### src/rtl/tx_fifo.sv
`default_nettype none
// ============================================================================
// Module      : tx_fifo
// Description : Byte FIFO feeding a serial transmitter. Show-ahead read port
//               (head byte always presented on tx_data), occupancy count,
//               full flag and sticky overflow/underflow error flags.
// Revision    : 1.0 - initial release
// ============================================================================
module tx_fifo #(
    parameter int DEPTH = 16,
    parameter int AW    = 4
) (
    input  logic          clk,
    input  logic          rst,
    // producer side
    input  logic          wr_en,
    input  logic [7:0]    wr_data,
    output logic          full,
    output logic [AW:0]   count,
    // error flags
    output logic          overflow,
    output logic          underflow,
    input  logic          clr_err,
    // transmitter side
    output logic          tx_ready,
    output logic [7:0]    tx_data,
    input  logic          tx_rd
);

    // Occupancy value that means "every entry holds a byte".
    localparam logic [AW:0]   c_depth_cnt = (AW+1)'(DEPTH);
    localparam logic [AW:0]   c_cnt_one   = (AW+1)'(1);
    localparam logic [AW-1:0] c_ptr_one   = AW'(1);

    logic [7:0]    r_mem [DEPTH];
    logic [AW-1:0] r_wp;
    logic [AW-1:0] r_rp;
    logic [AW:0]   r_count;
    logic          r_overflow;
    logic          r_underflow;

    logic          w_full;
    logic          w_empty;
    logic          w_wr_acc;
    logic          w_rd_acc;

    // Status is taken from the registered count, so full/empty reflect the
    // state before the current edge; a write into a full FIFO is dropped even
    // when a pop is accepted in the same cycle.
    assign w_full   = (r_count == c_depth_cnt);
    assign w_empty  = (r_count == '0);
    assign w_wr_acc = wr_en & ~w_full;
    assign w_rd_acc = tx_rd & ~w_empty;

    // Storage array: written only on accepted writes, never reset.
    always_ff @(posedge clk) begin
        if (w_wr_acc) begin
            r_mem[r_wp] <= wr_data;
        end
    end

    // Pointers advance on accepted operations and wrap naturally at DEPTH.
    always_ff @(posedge clk or posedge rst) begin
        if (rst) begin
            r_wp <= '0;
            r_rp <= '0;
        end else begin
            if (w_wr_acc) begin
                r_wp <= r_wp + c_ptr_one;
            end
            if (w_rd_acc) begin
                r_rp <= r_rp + c_ptr_one;
            end
        end
    end

    // Occupancy: simultaneous accepted write and pop leave it unchanged.
    always_ff @(posedge clk or posedge rst) begin
        if (rst) begin
            r_count <= '0;
        end else begin
            case ({w_wr_acc, w_rd_acc})
                2'b10:   r_count <= r_count + c_cnt_one;
                2'b01:   r_count <= r_count - c_cnt_one;
                default: r_count <= r_count;
            endcase
        end
    end

    // Sticky error flags; a new error in the clearing cycle keeps the flag set.
    always_ff @(posedge clk or posedge rst) begin
        if (rst) begin
            r_overflow  <= 1'b0;
            r_underflow <= 1'b0;
        end else begin
            r_overflow  <= (r_overflow  & ~clr_err) | (wr_en & w_full);
            r_underflow <= (r_underflow & ~clr_err) | (tx_rd & w_empty);
        end
    end

    assign full      = w_full;
    assign count     = r_count;
    assign overflow  = r_overflow;
    assign underflow = r_underflow;
    assign tx_ready  = ~w_empty;
    assign tx_data   = r_mem[r_rp];

endmodule
`default_nettype wire

### config.mk
export PLATFORM = asap7
export DESIGN_NAME = tx_fifo
export DESIGN_NICKNAME = d
export VERILOG_FILES = /design/src/rtl/tx_fifo.sv
export SDC_FILE = /design/constraint.sdc
export NUM_CORES = 1
export LEC_CHECK = 0
export BUFFER_PORTS_ARGS = -buffer_cell BUFx2_ASAP7_75t_R
export CORE_MARGIN = 1.5
export CORE_UTILIZATION = 50
export CORNER = TC
export DETAILED_ROUTE_END_ITERATION = 16
export PLACE_DENSITY_LB_ADDON = 0.25
export SLEW_MARGIN = 10
export SYNTH_ARGS = -nofsm -noshare
export SYNTH_HDL_FRONTEND = slang
export SYNTH_SLANG_ARGS = --single-unit
### constraint.sdc
# times in ps, capacitances in fF
create_clock -name clk -period 450 [get_ports clk]
set_input_delay 45 -clock clk [delete_from_list [all_inputs] [get_ports clk]]
set_output_delay 45 -clock clk [all_outputs]
set_load 0.5 [all_outputs]
==> results.py, run 1 <==
metrics = {
    "outcome": {
        "status": "finished, violations left",
        "violations": "setup timing",
    },
    "cts": {
        "postCtsSetupBuffers": 0,
        "numCtsBuffers": 17,
        "cts_tree": "done",
        "cts_max_path_buffers": 2,
        "clk_pin_slew_ps": 17,
        "cts_root_buf": "BUFx4",
        "ctsHtreeMaxLevel": 4,
        "clock_sinks": 143,
        "post_cts_resized": 0,
        "clk_latency_ps": 85,
    },
    "logic_synthesis": {
        "yosysTopAreaCellShare_pct": 36.29,
        "synth_xor_area_share_pct": 1.248,
        "yosys-top-cells-count": "INVx1, AND3x1, AO21x1, DFFHQNx1, NAND2x1",
        "synth_comb_area_leader": "compound AO/OA/AOI/OAI gates",
        "ys_seq_area_share_pct": 41.82,
        "async_reset_ff_share_pct": 10.49,
        "synthesis.area_um2": 102.8,
        "syn-instance-count": 855,
        "yosys_register_bits": 143,
        "synth-main-ff-cell": "DFFHQNx1",
        "synth.most_common_cell": "INVx1",
        "ys_warn_count": 1,
        "synth_compound_area_share_pct": 23.01,
        "synthTopCellsByArea": "DFFHQNx1, AND3x1, AO21x1",
        "postSynthAreaPerCell_um2": 0.1203,
        "synth_cell_type_count": 34,
        "synth-adder-area-share_pct": 0.3969,
        "synth_area_leader_cell": "DFFHQNx1",
        "yosys.area_share.simple_pct": 22.37,
    },
    "placement": {
        "place_area_um2": 105.7,
        "globalplace.congestion": 0.5825,
        "portBuffers": 29,
        "dpl.hpwl_mm": 1.465,
    },
    "timing": {
        "setup_viol_count_final": 2,
        "drv_slew": 0,
        "fin_skew_ps": 5.801,
        "tightest_slew_ps": 193.5,
        "relSlewSlack_pct": 39.54,
        "rsz0062_at_grt": "false",
        "holdWs_ps": 6.817,
        "max_freq_mhz": 2189,
        "tns_ps": -7.964,
        "layout_min_cycle_time_ps": 456.9,
        "hold_violations": 0,
        "min_period_over_period_pct": 101.5,
        "finalWorstSetupSlack_ps": -6.888,
    },
    "final_layout": {
        "diodes": 0,
        "final_nets": 889,
        "drive_gt1_share_pct": 22.89,
        "fin_area_um2": 112.2,
        "area_growth_pct": 9.130,
    },
    "floorplan": {
        "core-area_um2": 200.9,
        "die_y_um": 17.34,
        "ios": 30,
        "initial_core_util_pct": 51.19,
        "die_area_um2": 300.7,
        "fp-row-count": 52,
        "die_width_um": 17.34,
    },
    "setup_path": {
        "endpoint_kind": "output pin",
        "slowest_stage": "DFFASRHQNx1",
        "crit_arrival_ps": 412,
        "cp_max_fo": 129,
        "worstPathCellList": "BUFx24, OA211x2, OA33x2, AND2x2, BUFx2",
        "critPathTopFamily": "compound AO/OA/AOI/OAI gates",
        "worst-path-buf-inv": 2,
        "path_class": "register to output pin",
        "crit_path_max_incr_delay_ps": 77,
        "required_ps": 405,
        "cp-start-kind": "register",
    },
    "detailed_routing": {
        "routed-wl-m4_um": 239,
        "wl_m2_um": 868,
        "wl_per_cell_um": 2.217,
        "antenna_left": 0,
        "drtIter0Drc": 292,
        "m3WireLength_mm": 1.051,
        "drc": 0,
        "dr.pass1.iters": 4,
        "wl_mm": 2.197,
        "top_layer": "M5",
        "dr_total_vias": 7552,
        "viasPerCell": 7.621,
    },
    "power_and_ir_drop": {
        "leakage_nw": 92.28,
        "ir_drop_mv": 4.136,
        "p_int_mw": 1.446,
        "clkPwrFrac_pct": 18.8,
        "p_switching_mw": 0.7655,
        "p_sw_share_pct": 34.61,
        "power_mw": 2.212,
        "power_frac_seq_pct": 37.8,
        "combPwrFrac_pct": 43.4,
        "powerDensity_mw_per_mm2": 19710,
    },
    "grt": {
        "grt_pass1_wl_mm": 3.397,
        "grt_start_max_net_pins": 130,
        "track_usage_pct": 8.736,
        "first_global_vias": 6698,
        "overflow": 0,
    },
    "job": {
        "drv_cap": 0,
    },
    "worst_hold_path": {
        "min_path_type": "input pin to async pin",
    },
}
==> worst register-to-register path, delay by kind of cell (launching register included) <==
family	cells	stage delay, ps
adders and majority gates	2	109
and+or+nand+nor	2	93
DFF	1	78
AOI/OAI and AO/OA	3	72
buffers and inverters	2	43
==> cells by family after synthesis <==
logic type,count (synthesis)
DFF,143
other,1
buffers and inverters,214
and+or+nand+nor,260
AOI/OAI and AO/OA,227
adders and majority gates,2
xor gates and xnor gates,8
==> power groups by stage <==
stage	clock network [mW]	registers [mW]	logic [mW]
2_1_floorplan	0	0.826	0.826
3_3_place_gp	0	0.849	0.932
3_5_place_dp	0	0.849	0.943
4_1_cts	0.416	0.837	0.950
5_1_grt	0.428	0.847	0.999
6_report	0.415	0.836	0.961
==> registers in the layout, summed over array words and instances, names as in the netlist <==
| signal | flops |
|---|---|
| r_mem | 128 |
| overflow | 1 |
| r_rp | 4 |
| r_wp | 4 |
| count | 5 |
| underflow | 1 |
==> through the flow <==
step | util (%) | worst slack (ps) | cells
floorplan | - | 46.82 | 869
global placement | 52.60 | 56.11 | 954
detailed placement | 52.60 | 38.78 | 954
CTS | 55.86 | 31.59 | 991
global route | 55.86 | 16.26 | 991
finish | 55.86 | -6.888 | 991
==> worst paths after layout <==
path | from | end | slack [ps] | cells past startpoint
max | r_rp[1] | tx_data[7] | -7 | 5
min | rst | r_wp[2] | 7 | 3
max reg2reg | count[2] | count[2] | 40 | 9
max in group asynchronous | rst | count[4] | 410 | 3
min in group clk | tx_rd | underflow | 13 | 3
min reg2reg | r_mem[3][4] | r_mem[3][4] | 65 | 2
==> cells in the final DEF, fill, tap and decap left out, types with 4 or more instances in the layout <==
| master | synthesis | final |
|---|---|---|
| DFFASRHQNx1 | 15 | 15 |
| AO21x1 | 130 | 130 |
| AND2x2 | 16 | 16 |
| INVx1 | 147 | 147 |
| INVx6 | 0 | 4 |
| NAND2x1 | 87 | 87 |
| BUFx2 | 57 | 35 |
| OA33x2 | 16 | 16 |
| OA211x2 | 66 | 66 |
| AND3x1 | 132 | 132 |
| BUFx24 | 0 | 4 |
| BUFx3 | 7 | 14 |
| TIEHIx1 | 1 | 15 |
| OR2x2 | 7 | 7 |
| BUFx10 | 0 | 17 |
| AOI21x1 | 4 | 4 |
| DFFHQNx1 | 128 | 128 |
| OR3x1 | 4 | 4 |
| XNOR2x2 | 7 | 7 |
| AND4x1 | 4 | 4 |
==> timing repair <==
| item | CTS | global route |
|---|---|---|
| hold buffers | 5 | 0 |
| hold endpoints to repair | 17 | 0 |
| setup endpoints to repair | 0 | 8 |
==> cell type report <==
| type | instances | area [um2] |
|---|---|---|
| Timing Repair Buffer | 51 | 4.432 |
| Inverter | 149 | 6.546 |
| Sequential cell | 143 | 43.01 |
| Fill cell | 1040 | 88.68 |
| Multi-Input combinational cell | 497 | 48.36 |
| Clock buffer | 22 | 4.957 |
| Tap cell | 104 | 3.033 |
| Tie cell | 15 | 0.6561 |
| Clock inverter | 10 | 1.239 |
==> routing by layer <==
layer,global-route usage (%),vias to the layer above
M1,-,2894
M2,21.55,4113
M3,16.74,505
M4,2.559,40
M5,1.787,0
M6,0,0
M7,0,-
Power figures use the tool's default switching activity.
==> inputs of run 2 (changes only) <==
BUFFER_PORTS_ARGS = not set   (was -buffer_cell BUFx2_ASAP7_75t_R)
DONT_BUFFER_PORTS = 1   (was not set)
==> results.py, run 2 (synthesis results as in run 1) <==
metrics = {
    "final_layout": {
        "most-common-layout-cells": "INVx1, AND3x1, AO21x1",
        "fillers": 1022,
        "final_nets": 865,
        "ff_latch_area_um2": 43.01,
        "fin_area_um2": 109.6,
        "layout_commonest_cell": "INVx1",
        "fin_cells": 966,
        "largest_reg_flops": 128,
        "diodes": 0,
        "area_growth_pct": 6.536,
        "top_register": "r_mem",
        "drive_gt1_share_pct": 20.65,
        "multiInputGateArea_um2": 48.36,
    },
    "placement": {
        "placed_cells": 917,
        "portBuffers": 0,
        "dp_slack_ps": 35.03,
        "place_area_um2": 102.6,
        "globalplace.congestion": 0.5366,
        "dpl.hpwl_mm": 1.435,
    },
    "detailed_routing": {
        "wl_mm": 2.242,
        "wl_per_cell_um": 2.321,
        "antenna_left": 0,
        "m3WireLength_mm": 1.056,
        "dr.pass1.iters": 5,
        "routed-wl-m4_um": 271,
        "wl_m2_um": 860,
        "viasPerCell": 7.872,
        "drtIter0Drc": 234,
        "dr_total_vias": 7604,
        "drc": 0,
    },
    "power_and_ir_drop": {
        "powerDensity_mw_per_mm2": 19590,
        "leakage_nw": 89.00,
        "power_mw": 2.146,
        "ir_drop_mv": 4.501,
    },
    "floorplan": {
        "die_area_um2": 300.7,
        "die_width_um": 17.34,
        "ios": 30,
        "core-area_um2": 200.9,
        "fp-row-count": 52,
        "die_y_um": 17.34,
        "initial_core_util_pct": 51.19,
    },
    "grt": {
        "track_usage_pct": 8.845,
        "grt_start_max_net_pins": 120,
        "overflow": 0,
        "first_global_vias": 6663,
        "grt_pass1_wl_mm": 3.429,
    },
    "cts": {
        "numCtsBuffers": 17,
        "ctsHtreeMaxLevel": 4,
        "cts_tree": "done",
        "cts_root_buf": "BUFx4",
        "clock_sinks": 143,
        "clk_pin_slew_ps": 15,
        "clk_latency_ps": 83,
        "cts_max_path_buffers": 2,
    },
    "setup_path": {
        "worstPathCellList": "INVx1, OA211x2, OA33x2, AND2x2",
        "cp_max_fo": 33,
        "critPathTopFamily": "compound AO/OA/AOI/OAI gates",
        "slowest_stage": "OA211x2",
        "endpoint_kind": "output pin",
        "worst-path-buf-inv": 1,
        "required_ps": 405,
        "path_class": "register to output pin",
        "crit_path_max_incr_delay_ps": 87,
        "timing.critical_path.from": "r_rp[0]",
        "r2r-start": "count[3]",
        "crit_arrival_ps": 379,
        "cp-start-kind": "register",
    },
    "timing": {
        "min_period_over_period_pct": 94.23,
        "drv_slew": 0,
        "tns_ps": 0,
        "finalWorstSetupSlack_ps": 25.94,
        "max_freq_mhz": 2358,
        "relSlewSlack_pct": 35.85,
        "fin_skew_ps": 4.845,
        "hold_violations": 0,
        "setup_viol_count_final": 0,
        "tightest_slew_ps": 205.3,
        "rsz0062_at_grt": "false",
        "layout_min_cycle_time_ps": 424.1,
    },
    "job": {
        "drv_cap": 0,
    },
    "worst_hold_path": {
        "hold_path.startpoint": "tx_rd",
        "min_path_type": "input pin to register",
    },
    "outcome": {
        "status": "completed",
    },
}
-- run 2: layer usage --
metal	global-route usage, %	vias to the layer above
M7	0	-
M6	0	0
M5	2.000	2
M4	2.533	62
M3	17.05	584
M2	21.58	4111
M1	-	2845
-- run 2: worst paths after layout --
| check | depth (start not counted) | slack [ps] | endpoint |
|---|---|---|---|
| worst max-delay path | 4 | 26 | tx_data[5] |
| worst min-delay path | 3 | 6 | underflow |
| worst max register to register | 11 | 30 | count[3] |
| worst min register to register | 2 | 65 | r_mem[15][6] |
| max in group asynchronous | 4 | 414 | r_wp[1] |
| min in group asynchronous | 4 | 8 | count[1] |
-- run 2: final cells by class --
| type | instances | share of cell area [%] |
|---|---|---|
| Clock buffer | 23 | 4.418 |
| Clock inverter | 8 | 0.7186 |
| Inverter | 149 | 5.975 |
| Multi-Input combinational cell | 497 | 44.14 |
| Sequential cell | 143 | 39.25 |
| Tap cell | 104 | 2.768 |
| Tie cell | 15 | 0.5988 |
| Timing Repair Buffer | 27 | 2.129 |
-- run 2: power by group --
part | internal [mW] | switching, mW
logic | 0.440 | 0.479
clock network | 0.234 | 0.161
registers | 0.720 | 0.112
-- run 2: repair_timing --
item,in CTS,in global routing
hold buffers,17,1
endpoints found under the hold margin,147,2
setup endpoints to repair,0,4
setup buffers,0,0
resized for setup,0,0
-- run 2: metrics by stage --
step	util (%)	hold slack, ps
floorplan	-	54.49
global placement	51.08	56.99
detailed placement	51.08	57.09
CTS	54.50	0.09917
global route	54.54	1.204
finish	54.54	5.659
-- run 2: tightest hold or removal path: stages --
cell and delay [ps]:
BUFx2 17, AO32x1 23, BUFx2 18
==> inputs of run 3 (changes only) <==
CORE_UTILIZATION = 63   (was 50)
==> results.py, run 3 (synthesis results as in run 1) <==
metrics = {
    "outcome": {
        "status": "completed",
    },
    "detailed_routing": {
        "wl_mm": 2.180,
        "drtIter0Drc": 300,
        "drc": 0,
        "dr.pass1.iters": 6,
        "antenna_left": 0,
        "viasPerCell": 8.005,
        "wl_per_cell_um": 2.276,
        "dr_total_vias": 7669,
    },
    "cts": {
        "numCtsBuffers": 17,
        "clk_pin_slew_ps": 17,
        "ctsHtreeMaxLevel": 4,
        "clk_latency_ps": 87,
        "cts_tree": "done",
        "cts_max_path_buffers": 2,
        "postCtsSetupBuffers": 0,
        "clock_sinks": 143,
        "cts_root_buf": "BUFx4",
    },
    "floorplan": {
        "die_y_um": 15.78,
        "core-area_um2": 158.3,
        "initial_core_util_pct": 64.98,
        "fp-row-count": 46,
        "ios": 30,
        "die_width_um": 15.78,
        "die_area_um2": 248.9,
    },
    "timing": {
        "min_period_over_period_pct": 93.91,
        "hold_violations": 0,
        "drv_slew": 0,
        "tns_ps": 0,
        "rsz0062_at_grt": "false",
        "holdWs_ps": 3.667,
        "relSlewSlack_pct": 37.42,
        "max_freq_mhz": 2366,
        "setup_viol_count_final": 0,
        "layout_min_cycle_time_ps": 422.6,
        "tightest_slew_ps": 200.2,
        "fin_skew_ps": 6.418,
    },
    "final_layout": {
        "ff_latch_area_um2": 43.01,
        "largest_reg_flops": 128,
        "layout_commonest_cell": "INVx1",
        "most-common-layout-cells": "INVx1, AND3x1, AO21x1",
        "diodes": 0,
        "drive_gt1_share_pct": 21.02,
        "multiInputGateArea_um2": 48.36,
        "final_nets": 868,
        "top_register": "r_mem",
        "fillers": 774,
        "area_growth_pct": 7.202,
    },
    "placement": {
        "dpl.hpwl_mm": 1.403,
        "portBuffers": 0,
        "globalplace.congestion": 0.5664,
    },
    "setup_path": {
        "endpoint_kind": "register",
        "cp-start-kind": "register",
        "cp_max_fo": 13,
        "crit_arrival_ps": 494,
        "path_class": "register to register",
        "required_ps": 522,
    },
    "job": {
        "drv_cap": 0,
    },
    "power_and_ir_drop": {
        "ir_drop_mv": 4.334,
        "powerDensity_mw_per_mm2": 19850,
        "leakage_nw": 90.74,
    },
    "grt": {
        "track_usage_pct": 10.62,
        "grt_pass1_wl_mm": 3.377,
        "first_global_vias": 6714,
        "grt_start_max_net_pins": 132,
        "overflow": 0,
    },
    "worst_hold_path": {
        "min_path_type": "input pin to async pin",
    },
}
==> run 3: cell types whose count changed in the layout (fill, tap and decap cells not counted), sizes merged <==
| cell | before | now |
|---|---|---|
| INV | 157 | 156 |
| BUF | 50 | 55 |
==> run 3: worst paths after layout <==
| path | startpoint | cells after the start | slack, ps | end |
|---|---|---|---|---|
| max in group asynchronous | rst | 4 | 417 | r_wp[2] |
| worst max-delay path | count[2] | 11 | 27 | count[3] |
| worst min-delay path | rst | 4 | 4 | count[2] |
| worst min register to register | r_mem[10][2] | 2 | 65 | r_mem[10][2] |
| min in group clk | tx_rd | 4 | 5 | count[4] |
| worst max register to register | count[2] | 11 | 27 | count[3] |
==> run 3: per-layer routing <==
layer | share of wire (%) | vias up | routed length, um | global-route usage (%)
M1 | - | 2852 | - | -
M2 | 36 | 4089 | 781 | 25.93
M3 | 47 | 690 | 1022 | 19.98
M4 | 15 | 38 | 337 | 3.895
M5 | 1.7 | 0 | 37 | 2.262
M6 | 0 | 0 | 0 | 0
M7 | 0 | - | 0 | 0
==> run 3: cell type report <==
type	count	area share, %
clock buffer	25	5.184
clock inverter	7	0.5819
inverter	149	5.938
multi-input combinational	497	43.86
sequential	143	39.01
tap	92	2.433
tie	15	0.5951
timing repair buffer	30	2.394
==> run 3: power breakdown <==
group | switching [mW] | internal (mW) | total, mW | leakage (nW)
logic | 0.477 | 0.442 | 0.919 | 49.3
registers | 0.112 | 0.720 | 0.833 | 31.9
clock network | 0.161 | 0.277 | 0.438 | 9.48
==> run 3: what timing repair did <==
action                    CTS  global route
hold buffers               17             2
hold endpoints to repair  148             2
gates resized for setup     0             0
==> run 3: critical path, cell delays in order, from the launching register on <==
cell and delay (ps):
DFFASRHQNx1 80, AND4x2 33, BUFx3 30, INVx1 25, AOI21x1 23, FAx1 44, INVx1 23, FAx1 41
NAND2x1 21, OA221x2 36, AO31x2 21, XNOR2x2 27
==> run 3: metrics by stage <==
stage | instances | instance area [um2] | power, mW | util, % | worst slack, ps
after floorplan | 869 | 103.5 | 1.652 | - | 46.82
after global placement | 907 | 102.5 | 1.722 | 64.77 | 44.63
final | 958 | 110.3 | 2.189 | 69.66 | 27.39
after CTS | 956 | 110.1 | 2.176 | 69.57 | 28.13
after global routing | 958 | 110.3 | 2.250 | 69.66 | 13.23
after detailed placement | 907 | 102.5 | 1.736 | 64.77 | 29.29
